<file path="src/rtl/uart_rx_fifo_if.sv">
// Read-side bundle between the receive FIFO and the core's UART read port.
// The FIFO side is the slave (drives data/status); the core side is the master (drives rdreq).
interface uart_rx_fifo_if #(
    parameter int DEPTH_LOG2 = 4
);
    logic                  rdreq;
    logic [7:0]            rdata;
    logic                  empty;
    logic                  full;
    logic [DEPTH_LOG2:0]   count;

    modport master (output rdreq, input rdata, empty, full, count);
    modport slave  (input rdreq, output rdata, empty, full, count);
endinterface

</file>
<file path="src/rtl/uart_rx_fifo.sv">
// 8N1 UART receiver feeding a show-ahead register FIFO, with sticky frame-error
// and overflow flags for debug.
module uart_rx_fifo #(
    parameter int CLKS_PER_BIT = 434,
    parameter int DEPTH_LOG2   = 4
) (
    input  logic clk,
    input  logic rst_n,
    input  logic rxd,
    input  logic err_clr,
    output logic frame_err,
    output logic overflow,
    uart_rx_fifo_if.slave rd
);
    localparam int DEPTH = 1 << DEPTH_LOG2;
    localparam logic [15:0]           HALF_LAST = 16'(CLKS_PER_BIT / 2 - 1);
    localparam logic [15:0]           BIT_LAST  = 16'(CLKS_PER_BIT - 1);
    localparam logic [DEPTH_LOG2:0]   CNT_FULL  = (DEPTH_LOG2 + 1)'(DEPTH);
    localparam logic [DEPTH_LOG2:0]   CNT_ONE   = (DEPTH_LOG2 + 1)'(1);
    localparam logic [DEPTH_LOG2-1:0] PTR_ONE   = DEPTH_LOG2'(1);

    typedef enum logic [1:0] {IDLE, START, DATA, STOP} state_t;

    state_t      state, state_nx;
    logic [15:0] cnt, cnt_nx;
    logic [2:0]  idx, idx_nx;
    logic [7:0]  shreg, shreg_nx;
    logic        push_req, ferr_set;
    logic        rxd_m, rxd_s;

    // Synchronizer presets to the idle level so reset never fakes a start bit.
    always_ff @(posedge clk or negedge rst_n) begin
        if (!rst_n) begin
            rxd_m <= 1'b1;
            rxd_s <= 1'b1;
        end else begin
            // NOTE: non-blocking so rxd_s takes the old rxd_m, giving two real flop stages.
            rxd_m <= rxd;
            rxd_s <= rxd_m;
        end
    end

    always_ff @(posedge clk or negedge rst_n) begin
        if (!rst_n) begin
            state <= IDLE;
            cnt   <= '0;
            idx   <= '0;
            shreg <= '0;
        end else begin
            state <= state_nx;
            cnt   <= cnt_nx;
            idx   <= idx_nx;
            shreg <= shreg_nx;
        end
    end

    always_comb begin
        // NOTE: every output gets a default first, so no path can infer a latch.
        state_nx = state;
        cnt_nx   = cnt + 16'd1;
        idx_nx   = idx;
        shreg_nx = shreg;
        push_req = 1'b0;
        ferr_set = 1'b0;
        case (state)
            IDLE: begin
                cnt_nx = '0;
                if (!rxd_s) state_nx = START;
            end
            START: begin
                if (cnt == HALF_LAST) begin
                    cnt_nx   = '0;
                    idx_nx   = '0;
                    state_nx = rxd_s ? IDLE : DATA;
                end
            end
            DATA: begin
                if (cnt == BIT_LAST) begin
                    cnt_nx          = '0;
                    shreg_nx[idx]   = rxd_s;
                    idx_nx          = idx + 3'd1;
                    if (idx == 3'd7) state_nx = STOP;
                end
            end
            STOP: begin
                if (cnt == BIT_LAST) begin
                    cnt_nx   = '0;
                    state_nx = IDLE;
                    if (rxd_s) push_req = 1'b1;
                    else       ferr_set = 1'b1;
                end
            end
            default: state_nx = IDLE;
        endcase
    end

    logic [7:0]            mem [DEPTH];
    logic [DEPTH_LOG2-1:0] wr_ptr, rd_ptr;
    logic [DEPTH_LOG2:0]   count_nx;
    logic                  do_pop, do_push, ovf_set;

    // A pop in the same cycle frees the slot, so a full FIFO still accepts the push.
    assign do_pop   = rd.rdreq && !rd.empty;
    assign do_push  = push_req && (!rd.full || do_pop);
    assign ovf_set  = push_req && !do_push;
    assign rd.rdata = mem[rd_ptr];

    always_comb begin
        count_nx = rd.count;
        if (do_push && !do_pop)      count_nx = rd.count + CNT_ONE;
        else if (!do_push && do_pop) count_nx = rd.count - CNT_ONE;
    end

    // NOTE: storage is reset because rdata reads it combinationally and must be 0 out of reset.
    always_ff @(posedge clk or negedge rst_n) begin
        if (!rst_n) begin
            for (int i = 0; i < DEPTH; i++) mem[i] <= '0;
        end else if (do_push) begin
            mem[wr_ptr] <= shreg;
        end
    end

    always_ff @(posedge clk or negedge rst_n) begin
        if (!rst_n) begin
            wr_ptr    <= '0;
            rd_ptr    <= '0;
            rd.count  <= '0;
            rd.empty  <= 1'b1;
            rd.full   <= 1'b0;
            frame_err <= 1'b0;
            overflow  <= 1'b0;
        end else begin
            if (do_push) wr_ptr <= wr_ptr + PTR_ONE;
            if (do_pop)  rd_ptr <= rd_ptr + PTR_ONE;
            rd.count <= count_nx;
            rd.empty <= (count_nx == '0);
            rd.full  <= (count_nx == CNT_FULL);
            // A new error event wins over a coincident clear.
            if (ferr_set)     frame_err <= 1'b1;
            else if (err_clr) frame_err <= 1'b0;
            if (ovf_set)      overflow  <= 1'b1;
            else if (err_clr) overflow  <= 1'b0;
        end
    end
endmodule
</file>
<file path="src/flat_wrapper.sv">
// flat-port wrapper written by rule: the top's interface ports become plain ports
module uart_rx_fifo_flat 
#(
    parameter int CLKS_PER_BIT = 434,
    parameter int DEPTH_LOG2   = 4
)
  (clk, rst_n, rxd, err_clr, frame_err, overflow, rd_rdreq, rd_rdata, rd_empty, rd_full, rd_count);
  uart_rx_fifo_if #(.DEPTH_LOG2(DEPTH_LOG2)) rd_i ();
  input  logic clk;
  input  logic rst_n;
  input  logic rxd;
  input  logic err_clr;
  output logic frame_err;
  output logic overflow;
  input wire logic [$bits(rd_i.rdreq)-1:0] rd_rdreq;
  output wire logic [$bits(rd_i.rdata)-1:0] rd_rdata;
  output wire logic [$bits(rd_i.empty)-1:0] rd_empty;
  output wire logic [$bits(rd_i.full)-1:0] rd_full;
  output wire logic [$bits(rd_i.count)-1:0] rd_count;
  assign rd_i.rdreq = rd_rdreq;
  assign rd_rdata = rd_i.rdata;
  assign rd_empty = rd_i.empty;
  assign rd_full = rd_i.full;
  assign rd_count = rd_i.count;
  uart_rx_fifo #(.CLKS_PER_BIT(CLKS_PER_BIT), .DEPTH_LOG2(DEPTH_LOG2)) u_core (.clk(clk), .rst_n(rst_n), .rxd(rxd), .err_clr(err_clr), .frame_err(frame_err), .overflow(overflow), .rd(rd_i));
endmodule
</file>
<file path="config.mk">
export PLATFORM = ihp-sg13g2
export DESIGN_NAME = uart_rx_fifo_flat
export DESIGN_NICKNAME = d
export VERILOG_FILES = /design/src/rtl/uart_rx_fifo_if.sv /design/src/rtl/uart_rx_fifo.sv /design/src/flat_wrapper.sv
export SDC_FILE = /design/constraint.sdc
export NUM_CORES = 1
export LEC_CHECK = 0
export BUFFER_PORTS_ARGS = -buffer_cell sg13g2_buf_2
export CAP_MARGIN = 10
export CORE_MARGIN = 22
export CORE_UTILIZATION = 30
export DETAILED_ROUTE_END_ITERATION = 8
export GPL_TIMING_DRIVEN = 0
export PLACE_DENSITY = 0.47
export SLEW_MARGIN = 25
export SYNTH_ARGS = -nofsm -noshare
export SYNTH_HDL_FRONTEND = slang
export SYNTH_SLANG_ARGS = --single-unit
export TNS_END_PERCENT = 1
</file>
<file path="constraint.sdc">
create_clock -name clk -period 3.1 [get_ports clk]
set_input_delay 0.31 -clock clk [delete_from_list [all_inputs] [get_ports clk]]
set_output_delay 0.31 -clock clk [all_outputs]
set_load 0.005 [all_outputs]
</file>
==> summary.md, run 1 <==
| Metric | Value |
|---|---|
| Post-DRT Antenna Nets | 0 |
| Share of cells above drive strength 1 | 0.147 |
| Min-Delay Path Class | in2reg |
| Post-synthesis xor/xnor area fraction | 0.0275 |
| Dpl cells | 690 |
| Main synth FF type | dfrbpq_1 |
| Metal3 WL | 13.7 mm |
| Die ar. | 72800 um^2 |
| GRT Util Overall | 0.0547 |
| Crit-path cells | buf_1 > buf_1 > buf_1 > buf_1 > mux4_1 > mux4_1 > buf_2 |
| Fin crit period | 2.71 ns |
| RSZ-0062 raised after global routing | no |
| Setup TNS | 0 ns |
| Largest net degree at the start of global routing | 17 |
| CTS buffer count | 49 |
| # Taps | 0 |
| Critical Path Source Type | register |
| HP Start | rxd |
| Int Pwr | 5.43 mW |
| Synth Register Bits | 176 |
| Worst VDD drop | 3820 uV |
| Synthesis warning total | 1 |
| Setup Viol. Count Final | 0 |
| Die width | 270 um |
| Worst-Skew Late Latency | 0.38 ns |
| Synth cell types | 35 |
| DP Worst Slack | 0.707 ns |
| Initial detailed-routing violation count | 178 |
| Number of cell rows | 59 |
| Reg clk slew, reported paths | 0.03 ns |
| Resized Gates After CTS | 0 |
| Mux share of post-synthesis cell area | 0.260 |
| Worst slew margin | 0.809 |
| Initial cell density of the core | 0.304 |
| Worst Path Required | 2.79 ns |
| R2R Path End | u_core.mem[39]$_DFFE_PN0P_ |
| Simple-Gate Fraction of Synth Area | 0.0840 |
| Initial antenna violation count | 0 |
| Drt total wl | 29.3 mm |
| Part of the power in registers | 0.485 |
| Nets | 746 |
| Syn Inst Count | 612 |
| Hold Violations, Final | 0 |
| NetSw | 1.24 mW |
| CP endpoint kind | output pin |
| Pwr Density | 382 nW/um^2 |
| Reg2reg path depth | 10 |
| Metal4 routed WL | 189 um |
| Design Power | 6.68 mW |
| Leakage | 2170 nW |
| Area Growth Syn to Fin | 14.4% |
| Avg Cell Area, Syn | 25.0 um^2 |
| DRT Metal2 WL | 15.4 mm |
| Die Ht | 270 um |
| Largest family of logic cells by synthesized area | multiplexers |
| Arrival @ worst endpoint | 2.40 ns |
| Per-cell routed wire length | 38.8 um |
| R2r setup slk | 1.14 ns |
| Post-detail-place hpwl | 21.8 mm |
| Worst Clk Skew | 0.0123 ns |
| H-tree levels | 5 |
| Ant diodes | 0 |
| Seq/Total Area, Yosys | 0.564 |
| Fmax | 369 MHz |
| Slowest cell on crit path | buf_1 |
| Max-cap violation count | 0 |
| Core Region | 50300 um^2 |
| Final worst path period share | 0.875 |
| Number of buffers added on ports | 21 |
| Reg2reg start | u_core.cnt[0]$_DFF_PN0_ |
| Worst-margin pin slew | 0.479 ns |
| Vias in the first global route | 5775 |
| Post-Syn Nets | 617 |
| Compound-Gate Fraction of Synth Area | 0.0123 |
| Count of non-filler cells in the finished layout | 755 |
| CP max FO | 8 |
| Root Buffer | buf_8 |
| Sw Share | 0.186 |
| DR DRC count | 0 |
| CTS Hold Buffers Added | 0 |
| Post-CTS setup buffers | 0 |
| I/O pin total | 22 |
| Hold depth | 2 |
| Critical path type | reg2out |
| Syn Std Cell Area | 15300 um^2 |
| Comb pwr share | 0.168 |
| Clock Power Share | 0.346 |
| Pins over their slew limit | 0 |
| CTS tree | built |
| GR Overflow Total | 0 |
| RePlAce Congestion | 0.482 |
| Pins over their fanout limit | 1 |
| Vias/cell | 6.79 |
| Clock Tree Buf Depth | 3 |
| Final setup margin | 0.387 ns |
| Worst hold endpoint | u_core.rxd_m$_DFF_PN1_ |
| First-pass GRT wire length | 44.8 mm |
| Violated checks | fanout limit |
| Most Frequent Cell on Critical Path | buf_1 |
| Largest stage delay on the critical path | 0.41 ns |
| Total clock sinks | 176 |
| Status | finished, violations left |
| DR pass1 iterations | 4 |
| DR vias | 5128 |
-- power by group through the flow --
stage / Clock, mW / Combinational [mW] / Sequential, mW
2_1_floorplan: 0 / 0.861 / 3.26
3_3_place_gp: 0 / 1.07 / 3.28
3_5_place_dp: 0 / 1.13 / 3.27
4_1_cts: 2.34 / 1.13 / 3.24
5_1_grt: 2.45 / 1.19 / 3.25
6_report: 2.31 / 1.13 / 3.24
-- cell usage in the layout, fill, tap and decap left out, types with 10 or more instances in the layout --
cell,Yosys,final
buf_1,21,78
nor2_1,36,36
nand3_1,24,24
xor2_1,10,10
buf_16,0,16
nor3_1,11,11
mux4_1,40,40
buf_8,6,39
buf_2,9,30
mux2_1,135,135
inv_1,10,26
o21ai_1,10,10
buf_4,18,18
nand4_1,10,10
nand2_1,24,24
dfrbpq_1,176,176
xnor2_1,19,19
-- layer usage --
layer / vias up / share of wire / track usage
Metal5: - / 0 / 0
Metal4: 0 / 0.0065 / 0
Metal3: 37 / 0.47 / 0.0923
Metal2: 2453 / 0.53 / 0.131
Metal1: 2638 / - / -
-- critical path, delay by kind of cell, from the launching register on --
family                 cells  cell delay (ns)
buffers and inverters      5             1.27
DFF                        1             0.17
muxes                      2             0.59
-- worst max path at each step --
stage                                  from                    endpoint  slack, ns  depth (start not counted)
3_5_place_dp   u_core.rd_ptr[0]$_DFFE_PN0P_                 rd_rdata[1]       0.71                          7
4_1_cts        u_core.rd_ptr[0]$_DFFE_PN0P_                 rd_rdata[2]       0.30                          7
3_3_place_gp                          rst_n  u_core.mem[62]$_DFFE_PN0P_       0.43                          1
2_1_floorplan  u_core.rd_ptr[0]$_DFFE_PN0P_                 rd_rdata[0]       1.49                          4
5_1_grt        u_core.rd_ptr[0]$_DFFE_PN0P_                 rd_rdata[2]       0.19                          7
6_report       u_core.rd_ptr[0]$_DFFE_PN0P_                 rd_rdata[2]       0.39                          7
-- sequential cells by signal, summed over array words and instances (netlist names), 2 cells and up --
| name | count |
|---|---|
| u_core.state | 2 |
| u_core.rd_ptr | 4 |
| u_core.mem | 128 |
| u_core.wr_ptr | 4 |
| u_core.idx | 3 |
| u_core.cnt | 16 |
| u_core.shreg | 8 |
| u_core.rd.count | 5 |
-- synthesized netlist by cell type, types with 4 or more instances --
library cell | number | area (um^2)
nor2_1 | 36 | 261
buf_8 | 6 | 142
mux4_1 | 40 | 1520
a21oi_1 | 4 | 36.3
o21ai_1 | 10 | 90.7
inv_1 | 10 | 54.4
xnor2_1 | 19 | 276
buf_1 | 21 | 152
nand2b_1 | 4 | 36.3
xor2_1 | 10 | 145
nor3_1 | 11 | 99.8
nand4_1 | 10 | 109
dlygate4sd2_1 | 7 | 102
nand2_1 | 24 | 174
dfrbpq_1 | 176 | 8620
nand3b_1 | 4 | 50.8
buf_4 | 18 | 261
and2_1 | 7 | 63.5
nand3_1 | 24 | 218
mux2_1 | 135 | 2450
buf_2 | 9 | 81.6
-- through the flow --
stage	hold slack (ns)	util	area, um^2
2_1_floorplan	0.184	-	15300
4_1_cts	0.0233	0.348	17500
6_report	0.0486	0.348	17500
3_5_place_dp	0.188	0.316	15900
3_3_place_gp	0.188	0.308	15500
5_1_grt	0.0242	0.348	17500
-- layout make-up --
class	instances	area (um^2)
Buffer	61	738
Inverter	11	61.7
Clock inverter	16	87.1
Sequential cell	176	8620
Multi-Input combinational cell	364	5870
Clock buffer	49	1500
Fill cell	3096	32800
Timing Repair Buffer	78	604
-- cell families after synthesis --
group | count (synthesis)
buffers and inverters | 72
AOI/OAI and AO/OA | 19
muxes | 175
xor gates and xnor gates | 29
and+or+nand+nor | 141
DFF | 176
(Power assumes the default switching activity.)
==> run 2: changes to the inputs <==
==> constraint.sdc (replaced) <==
create_clock -name clk -period 3.1 [get_ports clk]
set_input_delay 0.775 -clock clk [delete_from_list [all_inputs] [get_ports clk]]
set_output_delay 0.775 -clock clk [all_outputs]
set_load 0.005 [all_outputs]
==> run 2 against run 1 <==
Net effect: the run still ends with fanout limit unresolved; clock power about the same; first-iteration DRC count down 6.7%; worst hold slack improved by 0.15 ns; critical path type unchanged; flip-flop and latch count unchanged; combinational power is essentially flat; clock skew about the same; power is essentially flat; final area hardly changed; fmax is 7.7% lower.
==> summary.md, run 2 (synthesis results as in run 1) <==
| Metric | Value |
|---|---|
| Status | finished, violations left |
| Violated checks | fanout limit |
| DR pass1 iterations | 4 (unchanged) |
| Top flop regs | u_core.mem (128), u_core.cnt (16), u_core.shreg (8) |
| Root Buffer | buf_8 |
| RePlAce Congestion | 0.482 (unchanged) |
| Critical path type | reg2out |
| Number of buffers added on ports | 21 (unchanged) |
| Fin crit period | 2.94 ns (+0.228 ns) |
| Max-cap violation count | 0 (unchanged) |
| R2R Path End | u_core.mem[39]$_DFFE_PN0P_ |
| Critical path origin | u_core.rd_ptr[0]$_DFFE_PN0P_ |
| Vias/cell | 6.78 (-0.21%) |
| Initial antenna violation count | 0 (unchanged) |
| GRT Util Overall | 0.0547 (unchanged) |
| I/O pin total | 22 (unchanged) |
| HP Start | u_core.rxd_m$_DFF_PN1_ |
| Nets | 746 (unchanged) |
| H-tree levels | 5 (unchanged) |
| CTS tree | built |
| Total clock sinks | 176 (unchanged) |
| Initial cell density of the core | 0.304 (unchanged) |
| Min-Delay Path Class | reg2reg |
| Share of cells above drive strength 1 | 0.151 (+0.00397) |
| CTS Hold Buffers Added | 0 (unchanged) |
| Largest stage delay on the critical path | 0.37 ns (-0.04 ns) |
| Clock Tree Buf Depth | 3 (unchanged) |
| Cell area after layout | 17500 um^2 (about the same) |
| Pwr Density | 382 nW/um^2 (-0.11%) |
| CP endpoint kind | output pin |
| Worst-Skew Late Latency | 0.38 ns (about the same) |
| Per-cell routed wire length | 38.8 um (about the same) |
| R2r setup slk | 1.14 ns (about the same) |
| Pins over their fanout limit | 1 (unchanged) |
| Post-detail-place hpwl | 21.8 mm (unchanged) |
| # Taps | 0 (unchanged) |
| Area Growth Syn to Fin | 14.4% (about the same) |
| Worst VDD drop | 3800 uV (-0.55%) |
| Crit-path cells | buf_1 > buf_2 > buf_1 > buf_1 > mux4_1 > mux4_1 > buf_2 |
| CTS buffer count | 49 (unchanged) |
| Pins over their slew limit | 0 (unchanged) |
| Worst Path Required | 2.32 ns (-0.47 ns) |
| Flip-flop count of the largest register after layout | 128 (unchanged) |
| Core Region | 50300 um^2 (unchanged) |
| Number of cell rows | 59 (unchanged) |
| DR DRC count | 0 (unchanged) |
| Largest net degree at the start of global routing | 17 (unchanged) |
| DR vias | 5117 (-0.21%) |
| First-pass GRT wire length | 44.8 mm (unchanged) |
| Hold depth | 0 (-2) |
| Slowest cell on crit path | buf_1 |
| Ant diodes | 0 (unchanged) |
| Die width | 270 um (unchanged) |
| Setup Viol. Count Final | 0 (unchanged) |
| Tightest hold margin | 0.198 ns (+0.149 ns) |
| Die ar. | 72800 um^2 (unchanged) |
| Leakage | 2170 nW (about the same) |
| CP max FO | 8 (unchanged) |
| Reg2reg path depth | 10 (unchanged) |
| Worst-margin pin slew | 0.440 ns (-0.0393 ns) |
| Reg clk slew, reported paths | 0.03 ns (about the same) |
| Fmax | 340 MHz (-7.7%) |
| Dpl cell area | 15900 um^2 (unchanged) |
| Die Ht | 270 um (unchanged) |
| Post-DRT Antenna Nets | 0 (unchanged) |
| Largest Register | u_core.mem |
| Hold Violations, Final | 0 (unchanged) |
| Worst slew margin | 0.825 (+0.0157) |
| Most Frequent Cell on Critical Path | buf_1 |
| Final Core Density | 0.348 (about the same) |
| DP Worst Slack | 0.242 ns (-0.465 ns) |
| Drt total wl | 29.3 mm (about the same) |
| Worst Clk Skew | 0.0123 ns (+0.00000510 ns) |
| Design Power | 6.67 mW (about the same) |
| Reg2reg start | u_core.cnt[0]$_DFF_PN0_ |
| Initial detailed-routing violation count | 166 (-6.7%) |
| RSZ-0062 raised after global routing | no |
| Final worst path period share | 0.949 (+0.0734) |
| Critical Path Source Type | register |
| Leading cell type in the layout, fill and taps excluded | dfrbpq_1 |
| Worst hold endpoint | u_core.rxd_s$_DFF_PN1_ |
| Arrival @ worst endpoint | 2.17 ns (-0.23 ns) |
| Vias in the first global route | 5775 (unchanged) |
| Commonest non-fill, non-tap cells in the layout | 176 x dfrbpq_1, 135 x mux2_1, 75 x buf_1 |
| GR Overflow Total | 0 (unchanged) |
| Final setup margin | 0.159 ns (-0.228 ns) |
run 2: power breakdown:
part	total (mW)	internal [mW]	switching (mW)
registers	3.24	3.20	0.0421
clock network	2.31	1.55	0.764
logic	1.12	0.686	0.435
run 2: layer usage:
layer	share of wire	wire length [um]	GRT usage
Metal5	0	0	0
Metal4	0.0090	263	0
Metal3	0.47	13700	0.0923
Metal2	0.52	15300	0.131
run 2: cell type report:
class | count | area [um^2]
clock inverters | 16 | 87.1
plain buffers | 61 | 738
clock buffers | 49 | 1500
inverters | 11 | 61.7
multi-input cells | 364 | 5870
repair buffers | 78 | 610
flip-flops and latches | 176 | 8620
fillers | 3096 | 32800
run 2: worst max-delay path by stage:
stage | to | slack [ns] | cells past startpoint
2_1_floorplan | rd_rdata[0] | 1.02 | 4
3_3_place_gp | u_core.mem[62]$_DFFE_PN0P_ | -0.04 | 1
3_5_place_dp | rd_rdata[1] | 0.24 | 7
4_1_cts | rd_rdata[2] | 0.13 | 7
5_1_grt | rd_rdata[2] | 0.03 | 7
6_report | rd_rdata[2] | 0.16 | 7
run 2: through the flow:
stage          setup TNS [ns]  instances
6_report                    0        755
5_1_grt                     0        755
4_1_cts                     0        755
3_5_place_dp                0        690
3_3_place_gp            -1.29        633
2_1_floorplan               0        612
run 2: critical path: cells and delay by family, from the launching register on:
kind / cells / cell delay, ns
flops: 1 / 0.17
mux: 2 / 0.55
buf+inv: 5 / 1.07
run 2: repair_timing:
action                                  CTS  global route
gates resized for setup                   3             0
setup buffers                             0             0
endpoints found under the setup margin    7             0
